File: config.mk
export PLATFORM = ihp-sg13g2
export DESIGN_NAME = pipelined_control_unit
export DESIGN_NICKNAME = d
export VERILOG_FILES = /design/src/rtl/pipelined_control_unit.sv
export SDC_FILE = /design/constraint.sdc
export NUM_CORES = 1
export LEC_CHECK = 0
export BUFFER_PORTS_ARGS = -buffer_cell sg13g2_buf_2
export CORE_MARGIN = 20
export CORE_UTILIZATION = 50
export DETAILED_ROUTE_END_ITERATION = 10
export GPL_ROUTABILITY_DRIVEN = 0
export GPL_TIMING_DRIVEN = 0
export HOLD_SLACK_MARGIN = 0.15
export PLACE_DENSITY_LB_ADDON = 0.05
export SLEW_MARGIN = 20
export SYNTH_ARGS = -nofsm -noshare
export SYNTH_HDL_FRONTEND = slang
export SYNTH_SLANG_ARGS = --single-unit
File: constraint.sdc
create_clock -name clk -period 3.4 [get_ports clk]
set_input_delay 0.51 -clock clk [delete_from_list [all_inputs] [get_ports clk]]
set_output_delay 0.51 -clock clk [all_outputs]
set_load 0.02 [all_outputs]
File: src/rtl/pipelined_control_unit.sv
// pipelined_control_unit: MIPS 5-stage control unit.
// Decodes op/funct in ID, carries the control bundle through ID/EX, EX/MEM
// and MEM/WB, and generates stall/bubble (and optionally forwarding) controls.
// Optional feature macro: FORWARD_EN (adds ForwardA_E/ForwardB_E and relaxes
// stalls to load-use and branch-operand hazards only).

module pipelined_control_unit #(
    parameter int ALUCTRL_W = 3,
    parameter int REG_AW    = 5
) (
    input  logic                 clk,
    input  logic                 reset,
    input  logic [5:0]           op,
    input  logic [5:0]           funct,
    input  logic [REG_AW-1:0]    rs_D,
    input  logic [REG_AW-1:0]    rt_D,
    input  logic [REG_AW-1:0]    rd_D,
    output logic [1:0]           Branch_D,
    output logic                 Jump_D,
    output logic [ALUCTRL_W-1:0] AluControl_E,
    output logic                 AluSrc_E,
    output logic [REG_AW-1:0]    WriteReg_E,
    output logic                 MemWrite_M,
    output logic                 RegWrite_M,
    output logic                 MemtoReg_M,
    output logic [REG_AW-1:0]    WriteReg_M,
    output logic                 RegWrite_W,
    output logic                 MemtoReg_W,
    output logic [REG_AW-1:0]    WriteReg_W,
    output logic                 StallF,
    output logic                 StallD,
    output logic                 FlushE
`ifdef FORWARD_EN
    ,
    output logic [1:0]           ForwardA_E,
    output logic [1:0]           ForwardB_E
`endif
);

    localparam logic [5:0] OP_RTYPE = 6'b000000;
    localparam logic [5:0] OP_LW    = 6'b100011;
    localparam logic [5:0] OP_SW    = 6'b101011;
    localparam logic [5:0] OP_BEQ   = 6'b000100;
    localparam logic [5:0] OP_BNE   = 6'b000101;
    localparam logic [5:0] OP_ADDI  = 6'b001000;
    localparam logic [5:0] OP_J     = 6'b000010;

    localparam logic [5:0] F_ADD = 6'b100000;
    localparam logic [5:0] F_SUB = 6'b100010;
    localparam logic [5:0] F_AND = 6'b100100;
    localparam logic [5:0] F_OR  = 6'b100101;
    localparam logic [5:0] F_SLT = 6'b101010;

    localparam logic [ALUCTRL_W-1:0] ALU_AND = ALUCTRL_W'(3'b000);
    localparam logic [ALUCTRL_W-1:0] ALU_OR  = ALUCTRL_W'(3'b001);
    localparam logic [ALUCTRL_W-1:0] ALU_ADD = ALUCTRL_W'(3'b010);
    localparam logic [ALUCTRL_W-1:0] ALU_SUB = ALUCTRL_W'(3'b110);
    localparam logic [ALUCTRL_W-1:0] ALU_SLT = ALUCTRL_W'(3'b111);

    // decoded ID bundle
    logic                 dec_valid;
    logic                 dec_reg_write;
    logic                 dec_reg_dst;
    logic                 dec_alu_src;
    logic                 dec_mem_to_reg;
    logic                 dec_mem_write;
    logic [ALUCTRL_W-1:0] dec_alu_ctrl;
    logic [REG_AW-1:0]    dec_write_reg;
    logic                 use_rs;
    logic                 use_rt;

    // ID/EX
    logic                 reg_write_e_q,  reg_write_e_d;
    logic                 mem_to_reg_e_q, mem_to_reg_e_d;
    logic                 mem_write_e_q,  mem_write_e_d;
    logic                 alu_src_e_q,    alu_src_e_d;
    logic [ALUCTRL_W-1:0] alu_ctrl_e_q,   alu_ctrl_e_d;
    logic [REG_AW-1:0]    write_reg_e_q,  write_reg_e_d;
`ifdef FORWARD_EN
    logic [REG_AW-1:0]    rs_e_q,         rs_e_d;
    logic [REG_AW-1:0]    rt_e_q,         rt_e_d;
`endif

    // EX/MEM
    logic                 reg_write_m_q,  reg_write_m_d;
    logic                 mem_to_reg_m_q, mem_to_reg_m_d;
    logic                 mem_write_m_q,  mem_write_m_d;
    logic [REG_AW-1:0]    write_reg_m_q,  write_reg_m_d;

    // MEM/WB
    logic                 reg_write_w_q,  reg_write_w_d;
    logic                 mem_to_reg_w_q, mem_to_reg_w_d;
    logic [REG_AW-1:0]    write_reg_w_q,  write_reg_w_d;

    // hazard terms
    logic stall;
    logic match_rs_e, match_rt_e, match_rs_m, match_rt_m;

    // Decode op/funct into the ID control bundle; unknown ops decode as a bubble
    always_comb begin
        dec_valid      = 1'b0;
        dec_reg_write  = 1'b0;
        dec_reg_dst    = 1'b0;
        dec_alu_src    = 1'b0;
        dec_mem_to_reg = 1'b0;
        dec_mem_write  = 1'b0;
        dec_alu_ctrl   = '0;
        use_rs         = 1'b0;
        use_rt         = 1'b0;
        Branch_D       = 2'b00;
        Jump_D         = 1'b0;
        case (op)
            OP_RTYPE: begin
                dec_valid   = 1'b1;
                dec_reg_dst = 1'b1;
                use_rs      = 1'b1;
                use_rt      = 1'b1;
                case (funct)
                    F_ADD: begin dec_reg_write = 1'b1; dec_alu_ctrl = ALU_ADD; end
                    F_SUB: begin dec_reg_write = 1'b1; dec_alu_ctrl = ALU_SUB; end
                    F_AND: begin dec_reg_write = 1'b1; dec_alu_ctrl = ALU_AND; end
                    F_OR:  begin dec_reg_write = 1'b1; dec_alu_ctrl = ALU_OR;  end
                    F_SLT: begin dec_reg_write = 1'b1; dec_alu_ctrl = ALU_SLT; end
                    default: ;
                endcase
            end
            OP_LW: begin
                dec_valid      = 1'b1;
                dec_reg_write  = 1'b1;
                dec_alu_src    = 1'b1;
                dec_mem_to_reg = 1'b1;
                dec_alu_ctrl   = ALU_ADD;
                use_rs         = 1'b1;
            end
            OP_SW: begin
                dec_valid     = 1'b1;
                dec_mem_write = 1'b1;
                dec_alu_src   = 1'b1;
                dec_alu_ctrl  = ALU_ADD;
                use_rs        = 1'b1;
                use_rt        = 1'b1;
            end
            OP_BEQ: begin
                dec_valid    = 1'b1;
                Branch_D     = 2'b01;
                dec_alu_ctrl = ALU_SUB;
                use_rs       = 1'b1;
                use_rt       = 1'b1;
            end
            OP_BNE: begin
                dec_valid    = 1'b1;
                Branch_D     = 2'b10;
                dec_alu_ctrl = ALU_SUB;
                use_rs       = 1'b1;
                use_rt       = 1'b1;
            end
            OP_ADDI: begin
                dec_valid     = 1'b1;
                dec_reg_write = 1'b1;
                dec_alu_src   = 1'b1;
                dec_alu_ctrl  = ALU_ADD;
                use_rs        = 1'b1;
            end
            OP_J: begin
                dec_valid = 1'b1;
                Jump_D    = 1'b1;
            end
            default: ;
        endcase
        // an unrecognised op carries no destination so it is a clean bubble
        dec_write_reg = dec_reg_dst ? rd_D : (dec_valid ? rt_D : '0);
    end

    // Compare used ID sources (never $0) against the E and M destinations
    always_comb begin
        match_rs_e = use_rs && (rs_D != '0) && (rs_D == write_reg_e_q);
        match_rt_e = use_rt && (rt_D != '0) && (rt_D == write_reg_e_q);
        match_rs_m = use_rs && (rs_D != '0) && (rs_D == write_reg_m_q);
        match_rt_m = use_rt && (rt_D != '0) && (rt_D == write_reg_m_q);
`ifdef FORWARD_EN
        stall = (mem_to_reg_e_q && (match_rs_e || match_rt_e))
             || ((Branch_D != 2'b00)
                 && ((reg_write_e_q && (match_rs_e || match_rt_e))
                  || (mem_to_reg_m_q && (match_rs_m || match_rt_m))));
`else
        stall = (reg_write_e_q && (match_rs_e || match_rt_e))
             || (reg_write_m_q && (match_rs_m || match_rt_m));
`endif
    end

`ifdef FORWARD_EN
    // Select forwarding sources for the EX operands; M wins over W
    always_comb begin
        ForwardA_E = 2'b00;
        ForwardB_E = 2'b00;
        if (reg_write_m_q && (rs_e_q != '0) && (rs_e_q == write_reg_m_q))
            ForwardA_E = 2'b10;
        else if (reg_write_w_q && (rs_e_q != '0) && (rs_e_q == write_reg_w_q))
            ForwardA_E = 2'b01;
        if (reg_write_m_q && (rt_e_q != '0) && (rt_e_q == write_reg_m_q))
            ForwardB_E = 2'b10;
        else if (reg_write_w_q && (rt_e_q != '0) && (rt_e_q == write_reg_w_q))
            ForwardB_E = 2'b01;
    end
`endif

    // Next-state of every pipeline register; a stall loads a bubble into ID/EX
    always_comb begin
        reg_write_e_d  = stall ? 1'b0 : dec_reg_write;
        mem_to_reg_e_d = stall ? 1'b0 : dec_mem_to_reg;
        mem_write_e_d  = stall ? 1'b0 : dec_mem_write;
        alu_src_e_d    = stall ? 1'b0 : dec_alu_src;
        alu_ctrl_e_d   = stall ? '0   : dec_alu_ctrl;
        write_reg_e_d  = stall ? '0   : dec_write_reg;
`ifdef FORWARD_EN
        rs_e_d         = stall ? '0   : rs_D;
        rt_e_d         = stall ? '0   : rt_D;
`endif
        reg_write_m_d  = reg_write_e_q;
        mem_to_reg_m_d = mem_to_reg_e_q;
        mem_write_m_d  = mem_write_e_q;
        write_reg_m_d  = write_reg_e_q;
        reg_write_w_d  = reg_write_m_q;
        mem_to_reg_w_d = mem_to_reg_m_q;
        write_reg_w_d  = write_reg_m_q;
    end

    // Pipeline registers; reset turns every stage into a bubble
    always_ff @(posedge clk) begin
        if (reset) begin
            reg_write_e_q  <= 1'b0;
            mem_to_reg_e_q <= 1'b0;
            mem_write_e_q  <= 1'b0;
            alu_src_e_q    <= 1'b0;
            alu_ctrl_e_q   <= '0;
            write_reg_e_q  <= '0;
`ifdef FORWARD_EN
            rs_e_q         <= '0;
            rt_e_q         <= '0;
`endif
            reg_write_m_q  <= 1'b0;
            mem_to_reg_m_q <= 1'b0;
            mem_write_m_q  <= 1'b0;
            write_reg_m_q  <= '0;
            reg_write_w_q  <= 1'b0;
            mem_to_reg_w_q <= 1'b0;
            write_reg_w_q  <= '0;
        end else begin
            reg_write_e_q  <= reg_write_e_d;
            mem_to_reg_e_q <= mem_to_reg_e_d;
            mem_write_e_q  <= mem_write_e_d;
            alu_src_e_q    <= alu_src_e_d;
            alu_ctrl_e_q   <= alu_ctrl_e_d;
            write_reg_e_q  <= write_reg_e_d;
`ifdef FORWARD_EN
            rs_e_q         <= rs_e_d;
            rt_e_q         <= rt_e_d;
`endif
            reg_write_m_q  <= reg_write_m_d;
            mem_to_reg_m_q <= mem_to_reg_m_d;
            mem_write_m_q  <= mem_write_m_d;
            write_reg_m_q  <= write_reg_m_d;
            reg_write_w_q  <= reg_write_w_d;
            mem_to_reg_w_q <= mem_to_reg_w_d;
            write_reg_w_q  <= write_reg_w_d;
        end
    end

    assign AluControl_E = alu_ctrl_e_q;
    assign AluSrc_E     = alu_src_e_q;
    assign WriteReg_E   = write_reg_e_q;
    assign MemWrite_M   = mem_write_m_q;
    assign RegWrite_M   = reg_write_m_q;
    assign MemtoReg_M   = mem_to_reg_m_q;
    assign WriteReg_M   = write_reg_m_q;
    assign RegWrite_W   = reg_write_w_q;
    assign MemtoReg_W   = mem_to_reg_w_q;
    assign WriteReg_W   = write_reg_w_q;
    assign StallF       = stall;
    assign StallD       = stall;
    assign FlushE       = stall;

endmodule
# ---- Word-level counts from Yosys, hierarchy flattened
# Cells that the tools add are included.
dict set report word_totals {
  ff_bits 27
  in_bits 29
  output_inout_bits 30
  wordCells 65
}
dict set report op_classes {
  eq_ne 15
  n_reduce_logical 22
  muxes 15
}
# cell n
set ops {}
lappend ops {{6-bit equality test, second input constant} 7}
lappend ops {{5-bit equality test} 4}
lappend ops {{6-bit by 3-bit equality test with 1-bit output, second input constant} 2}
lappend ops {{3-bit case mux with 4 select lines} 1}
lappend ops {{5-bit 2-to-1 mux} 2}
lappend ops {{5-bit nonzero test} 2}
lappend ops {{1-bit 2-to-1 mux} 9}
lappend ops {{3-bit case mux with 3 select lines} 1}
lappend ops {{1-bit logical AND} 8}
lappend ops {{7-bit OR reduction} 1}
lappend ops {{6-bit by 2-bit equality test with 1-bit output, second input constant} 1}
lappend ops {{6-bit by 4-bit equality test with 1-bit output, second input constant} 1}
lappend ops {{6-bit logical NOT} 1}
lappend ops {{2-bit OR reduction} 3}
lappend ops {{6-bit OR reduction} 1}
lappend ops {{5-bit OR reduction} 1}
lappend ops {{2-bit case mux with 2 select lines} 1}
lappend ops {{4-bit OR reduction} 1}
lappend ops {{1-bit logical OR} 3}
lappend ops {{3-bit OR reduction} 1}
lappend ops {{1-bit case mux with 2 select lines} 1}

# ---- Depth between registers and ports, before layout
# Gate-level depths: netlist of the first run.
dict set report depth {
  ltp_word 9
  mapped_depth 7
  ltp_nobuf 5
}

# ---- Least setup slack after synthesis of the first run
# No wires, ideal clock.
dict set report synth_path {
  kind {input-to-output}
  start {input rt_D[0]}
  end {output StallD}
  t_arrival_ns 1.422
  required_ns 2.890
  cell_stages 6
  path_slack_ns 1.468
  cell_sequence {xor2_1 nor4_1 a22oi_1 nor4_1 or2_1 buf_1}
}
dict set report synth_via {
  elab_chain_len 6
}
# item line_no
set synth_rtl {}
lappend synth_rtl {{from (decl)} 16} ;# input logic [REG_AW-1:0] rt_D,
lappend synth_rtl {{5-bit nonzero test} {177, 179}}
lappend synth_rtl {{1-bit logical AND} {177, 179}}
lappend synth_rtl {{1-bit logical AND, on equally long branches} {177, 179}}
lappend synth_rtl {{1-bit logical OR, on equally long branches} {186, 187}}
lappend synth_rtl {{1-bit logical AND, on equally long branches} {186, 187}}
lappend synth_rtl {{1-bit logical OR *} 187} ;# || (reg_write_m_q && (match_rs_m || match_rt_m));
lappend synth_rtl {{to (decl)} 31} ;# output logic StallD,
# Mark *: on every way between the ends. The rest lies on a longest branch, timed or not.

# ---- Worst setup path in the final report of the first run
dict set report layout_path {
  start {input rt_D[3]}
  end {output StallD}
}
# Same word-level chain as after synthesis.

==> impl_metrics.tcl, run 1 <==
set metrics [dict create \
    post_layout_cell_count 274 \
    htreeDepth 2 \
    synth-warning-count 1 \
    synth-compound-area-share_pct 7.38 \
    antenna_found_initial 0 \
    unrepaired_setup_endpoints_after_global_routing "false" \
    vdd_ir_drop_max_v 0.00134 \
    post_drt_via_cell_ratio 5.26 \
    drt.antenna.violating_nets 0 \
    required_ns 2.89 \
    synth_xor_area_share_pct 10.2 \
    tightestPinTransition_ns 0.322 \
    holdWs_ns 0.267 \
    power.internal_mw 0.511 \
    fmax_mhz 463 \
    dp_hpwl_mm 4.88 \
    grt_start_max_net_pins 9 \
    synth_comb_area_leader "simple AND/OR/NAND/NOR gates" \
    leakagePower_nw 125 \
    tap_cell_count 0 \
    drt_wl_total_mm 5.88 \
    post_cts.resized_instances 0 \
    worstPathArrival_ns 1.65 \
    post-synth-top-area-cell "sg13g2_dfrbpq_1" \
    clock_tree_from_tritoncts "built" \
    wire_per_inst_um 21.5 \
    power.share.switching_pct 15.7 \
    cts_setup_buffers 0 \
    numCtsBuffers 5 \
    n_fill_cell 275 \
    top_level_ports 59 \
    route.detailed.drc 0 \
    cell_types_with_the_largest_area_share_after_synthesis "sg13g2_dfrbpq_1 (46%), sg13g2_xor2_1 (8.1%), sg13g2_nor4_1 (7.3%), sg13g2_nor2b_1 (6.7%), sg13g2_nand3_1 (3.5%)" \
    post_synth_inst_count 180 \
    area_delta_synth_final_pct 28.7 \
    cts.reportedPaths.clkPinSlew_ns 0.05 \
    clock_latency_ns 0.19 \
    clock-root-buffer "sg13g2_buf_4" \
    timing.final.hold_violations 0 \
    post_route_cells_drive_above_1_share_pct 24.8 \
    worst_setup_path_start_kind "primary input" \
    synth.cell_area_um2 2850 \
    route.vias.total 1440 \
    cap_viol_max_count 0 \
    synthDominantCellAreaShare_pct 46.4 \
    num_antenna_cells 0 \
    postSynthAreaPerCell_um2 15.8 \
    post_synth_mux_area_share_pct 0 \
    hold_buffers 0 \
    initial_utilization_pct 53.0 \
    min_from "mem_write_e_q" \
    seq_area_frac_synth_pct 46.4 \
    critical_path.endpoint_type "output port" \
    grt_pass1_vias 1480 \
    netlist-cell-type-count 25 \
    comb_power_share_pct 9.3 \
    worstReg2RegStart "WriteReg_E[4]" \
    num-nets-final 304 \
    clock-skew-final_ns 0.00395 \
    placeableCoreArea_um2 5380 \
    clockPowerShare_pct 19.2 \
    yosys.area_share.simple_pct 31.8 \
    fin_crit_ns 2.16 \
    grt.total_usage_pct 6.22 \
    setup_viol 0 \
    clock_sinks 27 \
    pwr-share-seq_pct 71.5 \
    result_of_the_run "finished, final reports clean" \
    grt_first_pass_wirelength_mm 9.33 \
    total_power_mw 0.607 \
    synth_top_flop_cell "sg13g2_dfrbpq_1" \
    yosysMostFrequentCell "sg13g2_dfrbpq_1" \
    place_inst 268 \
    synthTopCellsByCount "sg13g2_dfrbpq_1 (27), sg13g2_nor2b_1 (21), sg13g2_nor4_1 (19)" \
    switchingPower_mw 0.0954 \
    share_of_the_clock_period_used_by_the_worst_path_pct 63.5 \
    die-height_um 116 \
    final_max_slew_viol_count 0 \
    grt_overflow_total 0 \
    drt_first_pass_iters 4 \
    crit_path_start "rt_D[3]" \
    drv_fanout 0 \
    dr.first_iter.drc_count 64 \
    fin_setup_tns_ns 0 \
    synth-seq-cells 27 \
    pwr_density_nw_per_um2 165 \
    hp-class "reg2reg" \
    timing_worst_setup_path_type "in2out" \
    buffer_ports.inserted 56 \
    dieWidth_um 116 \
    die_area_um2 13300 \
    timing.slew.headroom_pct 87.2 \
    clk_path_buf_depth 2 \
    crit_fanout 5 \
    floorplan.rows 19 \
]
==> per-layer routing <==
| layer | routed length (um) | share of wire [%] | global-route usage (%) |
|---|---|---|---|
| Metal4 | 65 | 1.1 | 0.141 |
| Metal2 | 3170 | 54 | 15.6 |
| Metal3 | 2650 | 45 | 9.90 |
| Metal5 | 0 | 0 | 0 |
==> critical path: stages <==
cell and delay, ns:
sg13g2_buf_2 0.09, sg13g2_xor2_1 0.12, sg13g2_nor4_1 0.18, sg13g2_a22oi_1 0.10
sg13g2_nor4_1 0.30, sg13g2_or2_1 0.16, sg13g2_buf_1 0.07, sg13g2_buf_2 0.10
==> through the flow <==
step / cell area [um^2] / util (%) / setup WS, ns
2_1_floorplan: 3040 / - / 1.47
3_3_place_gp: 3550 / 66.0 / 1.27
3_5_place_dp: 3590 / 66.8 / 1.24
4_1_cts: 3670 / 68.2 / 1.23
5_1_grt: 3670 / 68.2 / 1.08
6_report: 3670 / 68.2 / 1.24
==> power by group through the flow <==
| stage | logic (mW) | registers [mW] | clock network (mW) |
|---|---|---|---|
| floorplan | 0.0285 | 0.441 | 0 |
| global placement | 0.0536 | 0.440 | 0 |
| detailed placement | 0.0553 | 0.440 | 0 |
| CTS | 0.0558 | 0.434 | 0.121 |
| global route | 0.0622 | 0.433 | 0.133 |
| finish | 0.0564 | 0.434 | 0.117 |
==> cell usage in the layout, fill, tap and decap left out <==
master           count
sg13g2_buf_2        58
sg13g2_dfrbpq_1     27
sg13g2_tiehi        27
sg13g2_nor2b_1      21
sg13g2_nor4_1       19
sg13g2_xor2_1       16
sg13g2_nor2_1       13
sg13g2_nand3_1      11
sg13g2_buf_1        11
sg13g2_nand2_1      10
sg13g2_o21ai_1       9
sg13g2_and2_1        9
sg13g2_a21oi_1       8
sg13g2_inv_1         6
sg13g2_buf_4         5
sg13g2_nand2b_1      4
sg13g2_xnor2_1       4
sg13g2_a22oi_1       4
sg13g2_nor3_1        3
sg13g2_nor4_2        3
sg13g2_buf_8         1
sg13g2_or2_1         1
sg13g2_nand3b_1      1
sg13g2_inv_2         1
sg13g2_nand4_1       1
sg13g2_a21o_1        1
==> logic make-up after synthesis <==
group                     after synthesis
and+or+nand+nor                        96
DFF                                    27
AOI/OAI and AO/OA                      22
xor gates and xnor gates               20
buffers and inverters                  14
other                                   1
==> sequential cells by signal (all words and copies together), names as in the netlist <==
signal and cells:
WriteReg_E 5, WriteReg_M 5, WriteReg_W 5, AluControl_E 3, AluSrc_E 1, MemWrite_M 1, MemtoReg_M 1, MemtoReg_W 1
RegWrite_M 1, RegWrite_W 1, mem_to_reg_e_q 1, mem_write_e_q 1, reg_write_e_q 1
==> path summary, 6_finish.rpt <==
kind	to	slack, ns	depth (start not counted)
max	StallD	1.24	8
min	MemWrite_M	0.27	1
max reg2reg	mem_to_reg_e_q	1.90	7
min reg2reg	MemWrite_M	0.27	1
==> final cells by class <==
type                    count  area (um^2)  area share (%)
clock inverters             1         5.44           0.148
plain buffers               8         78.0            2.13
clock buffers               5         72.6            1.98
tie cells                  27          196            5.34
multi-input cells         138         1410            38.4
inverters                   6         34.5           0.940
flip-flops and latches     27         1320            36.1
repair buffers             62          552            15.0
Power figures use the tool's default switching activity.
==> run 2, diff against run 1 <==
Settings changed: ABC_AREA set to 1.
Clock period 3.4 ns to 2.1 ns, I/O delays scaled along.
==> run 2 against run 1 <==
Effect of this change: sequential share of layout area rose by 2.7 points; sequential power increased by 62%; global-route usage fell by 0.065 points; utilization is 1.5 points higher; clock skew up 0.0018 ns; sequential cell count stayed put; clock power increased by 66%; non-clock buffer count down 6; critical endpoint unchanged; largest power group unchanged; highest routed layer unchanged.
==> impl_metrics.tcl, run 2 <==
set metrics [dict create \
    route.detailed.drc 0 \
    dp_hpwl_mm 4.46 \
    antenna_found_initial 0 \
    cell_types_with_the_largest_area_share_after_synthesis "sg13g2_dfrbpq_1 (51%), sg13g2_nand2_1 (7.5%), sg13g2_nor2b_1 (7.0%), sg13g2_xnor2_1 (5.6%), sg13g2_xor2_1 (5.0%)" \
    unrepaired_setup_endpoints_after_global_routing "false" \
    clk_path_buf_depth 2 \
    grt_pass1_vias 1255 \
    floorplan.rows 18 \
    share_of_the_clock_period_used_by_the_worst_path_pct 73.5 \
    synthDominantCellAreaShare_pct 50.7 \
    die-height_um 112 \
    tap_cell_count 0 \
    layout_commonest_cell "sg13g2_buf_2" \
    result_of_the_run "finished, final reports clean" \
    clock_latency_ns 0.20 \
    required_ns 1.78 \
    post_cts.resized_instances 0 \
    post_layout_cell_count 256 \
    synth_top_flop_cell "sg13g2_dfrbpq_1" \
    wire_per_inst_um 20.6 \
    buffer_ports.inserted 58 \
    netlist-cell-type-count 24 \
    post_drt_via_cell_ratio 4.66 \
    post-synth-top-area-cell "sg13g2_dfrbpq_1" \
    place_area_um2 3340 \
    fin_crit_ns 1.54 \
    fin_setup_tns_ns 0 \
    total_power_mw 0.975 \
    htreeDepth 2 \
    grt.total_usage_pct 6.16 \
    worst_setup_path_start_kind "primary input" \
    dieWidth_um 112 \
    dr.first_iter.drc_count 54 \
    post_synth_inst_count 164 \
    clock-skew-final_ns 0.00576 \
    fmax_mhz 648 \
    synth.cell_area_um2 2610 \
    place_inst 250 \
    num-nets-final 286 \
    vdd_ir_drop_max_v 0.00157 \
    timing_worst_setup_path_type "in2out" \
    drt.antenna.violating_nets 0 \
    min_from "mem_to_reg_e_q" \
    die_area_um2 12600 \
    hp-class "reg2reg" \
    grt_start_max_net_pins 9 \
    num_antenna_cells 0 \
    timing.slew.headroom_pct 90.7 \
    cts.reportedPaths.clkPinSlew_ns 0.04 \
    hold_buffers 0 \
    area_delta_synth_final_pct 30.9 \
    clock-root-buffer "sg13g2_buf_4" \
    postSynthAreaPerCell_um2 15.9 \
    finished_cell_area_um2 3420 \
    clock_sinks 27 \
    crit_path_start "op[5]" \
    synth-seq-cells 27 \
    clock_tree_from_tritoncts "built" \
    crit_fanout 7 \
    final_max_slew_viol_count 0 \
    grt_first_pass_wirelength_mm 8.23 \
    tightestPinTransition_ns 0.232 \
    drv_fanout 0 \
    top_level_ports 59 \
    initial_utilization_pct 53.3 \
    leakagePower_nw 110 \
    post_route_cells_drive_above_1_share_pct 30.5 \
    cap_viol_max_count 0 \
    commonest_cells_after_routing_fill_and_taps_aside "sg13g2_buf_2 (58), sg13g2_dfrbpq_1 (27), sg13g2_tiehi (27), sg13g2_nand2_1 (27), sg13g2_nor2b_1 (20)" \
    numCtsBuffers 5 \
    drt_wl_total_mm 5.26 \
    setup_viol 0 \
    timing.final.hold_violations 0 \
    seq_area_frac_synth_pct 50.7 \
    worstPathArrival_ns 1.23 \
    synthTopCellsByCount "sg13g2_dfrbpq_1 (27), sg13g2_nand2_1 (27), sg13g2_nor2b_1 (20)" \
    drt_first_pass_iters 4 \
    worstReg2RegStart "WriteReg_E[0]" \
    route.vias.total 1192 \
    placeableCoreArea_um2 4900 \
    critical_path.endpoint_type "output port" \
    grt_overflow_total 0 \
    core_util_final_pct 69.7 \
    pwr_density_nw_per_um2 285 \
    synth-warning-count 1 \
    cts_setup_buffers 0 \
]
-- run 2: final timing paths --
kind              slack (ns)  cells after the start    endpoint
setup reg to reg        0.82                     10    AluSrc_E
setup / recovery        0.56                     10      StallD
hold reg to reg         0.27                      1  MemtoReg_M
hold / removal          0.27                      1  MemtoReg_M
-- run 2: stage by stage --
stage	hold WS, ns	setup WS [ns]
global placement	0.250	0.561
global route	0.275	0.430
detailed placement	0.256	0.552
CTS	0.269	0.553
finish	0.267	0.556
floorplan	0.246	0.706
-- run 2: layout make-up --
type | count | area, um^2
inverters | 13 | 76.2
repair buffers | 60 | 541
flip-flops and latches | 27 | 1320
fillers | 250 | 1480
tie cells | 27 | 196
clock inverters | 1 | 5.44
multi-input cells | 119 | 1160
clock buffers | 5 | 72.6
plain buffers | 4 | 45.4
-- run 2: layer usage --
metal / vias to the layer above / part of all wire (%) / routed length [um] / GRT usage [%]
Metal5: - / 0 / 0 / 0
Metal1: 695 / - / - / -
Metal2: 487 / 56 / 2950 / 17.0
Metal4: 0 / 0.93 / 49 / 0
Metal3: 10 / 43 / 2260 / 8.78
-- run 2: kinds of logic (layout without fill, tap and decap cells) --
kind of cell              count (synthesis)  after routing  share of synthesized area [%]
and+or+nand+nor                          91             91                           30.3
DFF                                      27             27                           50.7
xor gates and xnor gates                 19             19                           10.6
buffers and inverters                    17             83                           4.66
AOI/OAI and AO/OA                         9              9                           3.47
other                                     1             27                          0.278
-- run 2: report_power, final --
part | internal (mW) | switching (mW)
Sequential | 0.699 | 0.00266
Clock | 0.0895 | 0.104
Combinational | 0.0363 | 0.0425
-- run 2: worst max-delay path: stages --
cell and delay, ns:
sg13g2_buf_2 0.07, sg13g2_nor3_2 0.12, sg13g2_nand3_1 0.19, sg13g2_inv_4 0.08, sg13g2_nor2_2 0.05, sg13g2_nand2_1 0.05
sg13g2_nand3_1 0.10, sg13g2_nand2_1 0.08, sg13g2_buf_1 0.08, sg13g2_buf_2 0.10
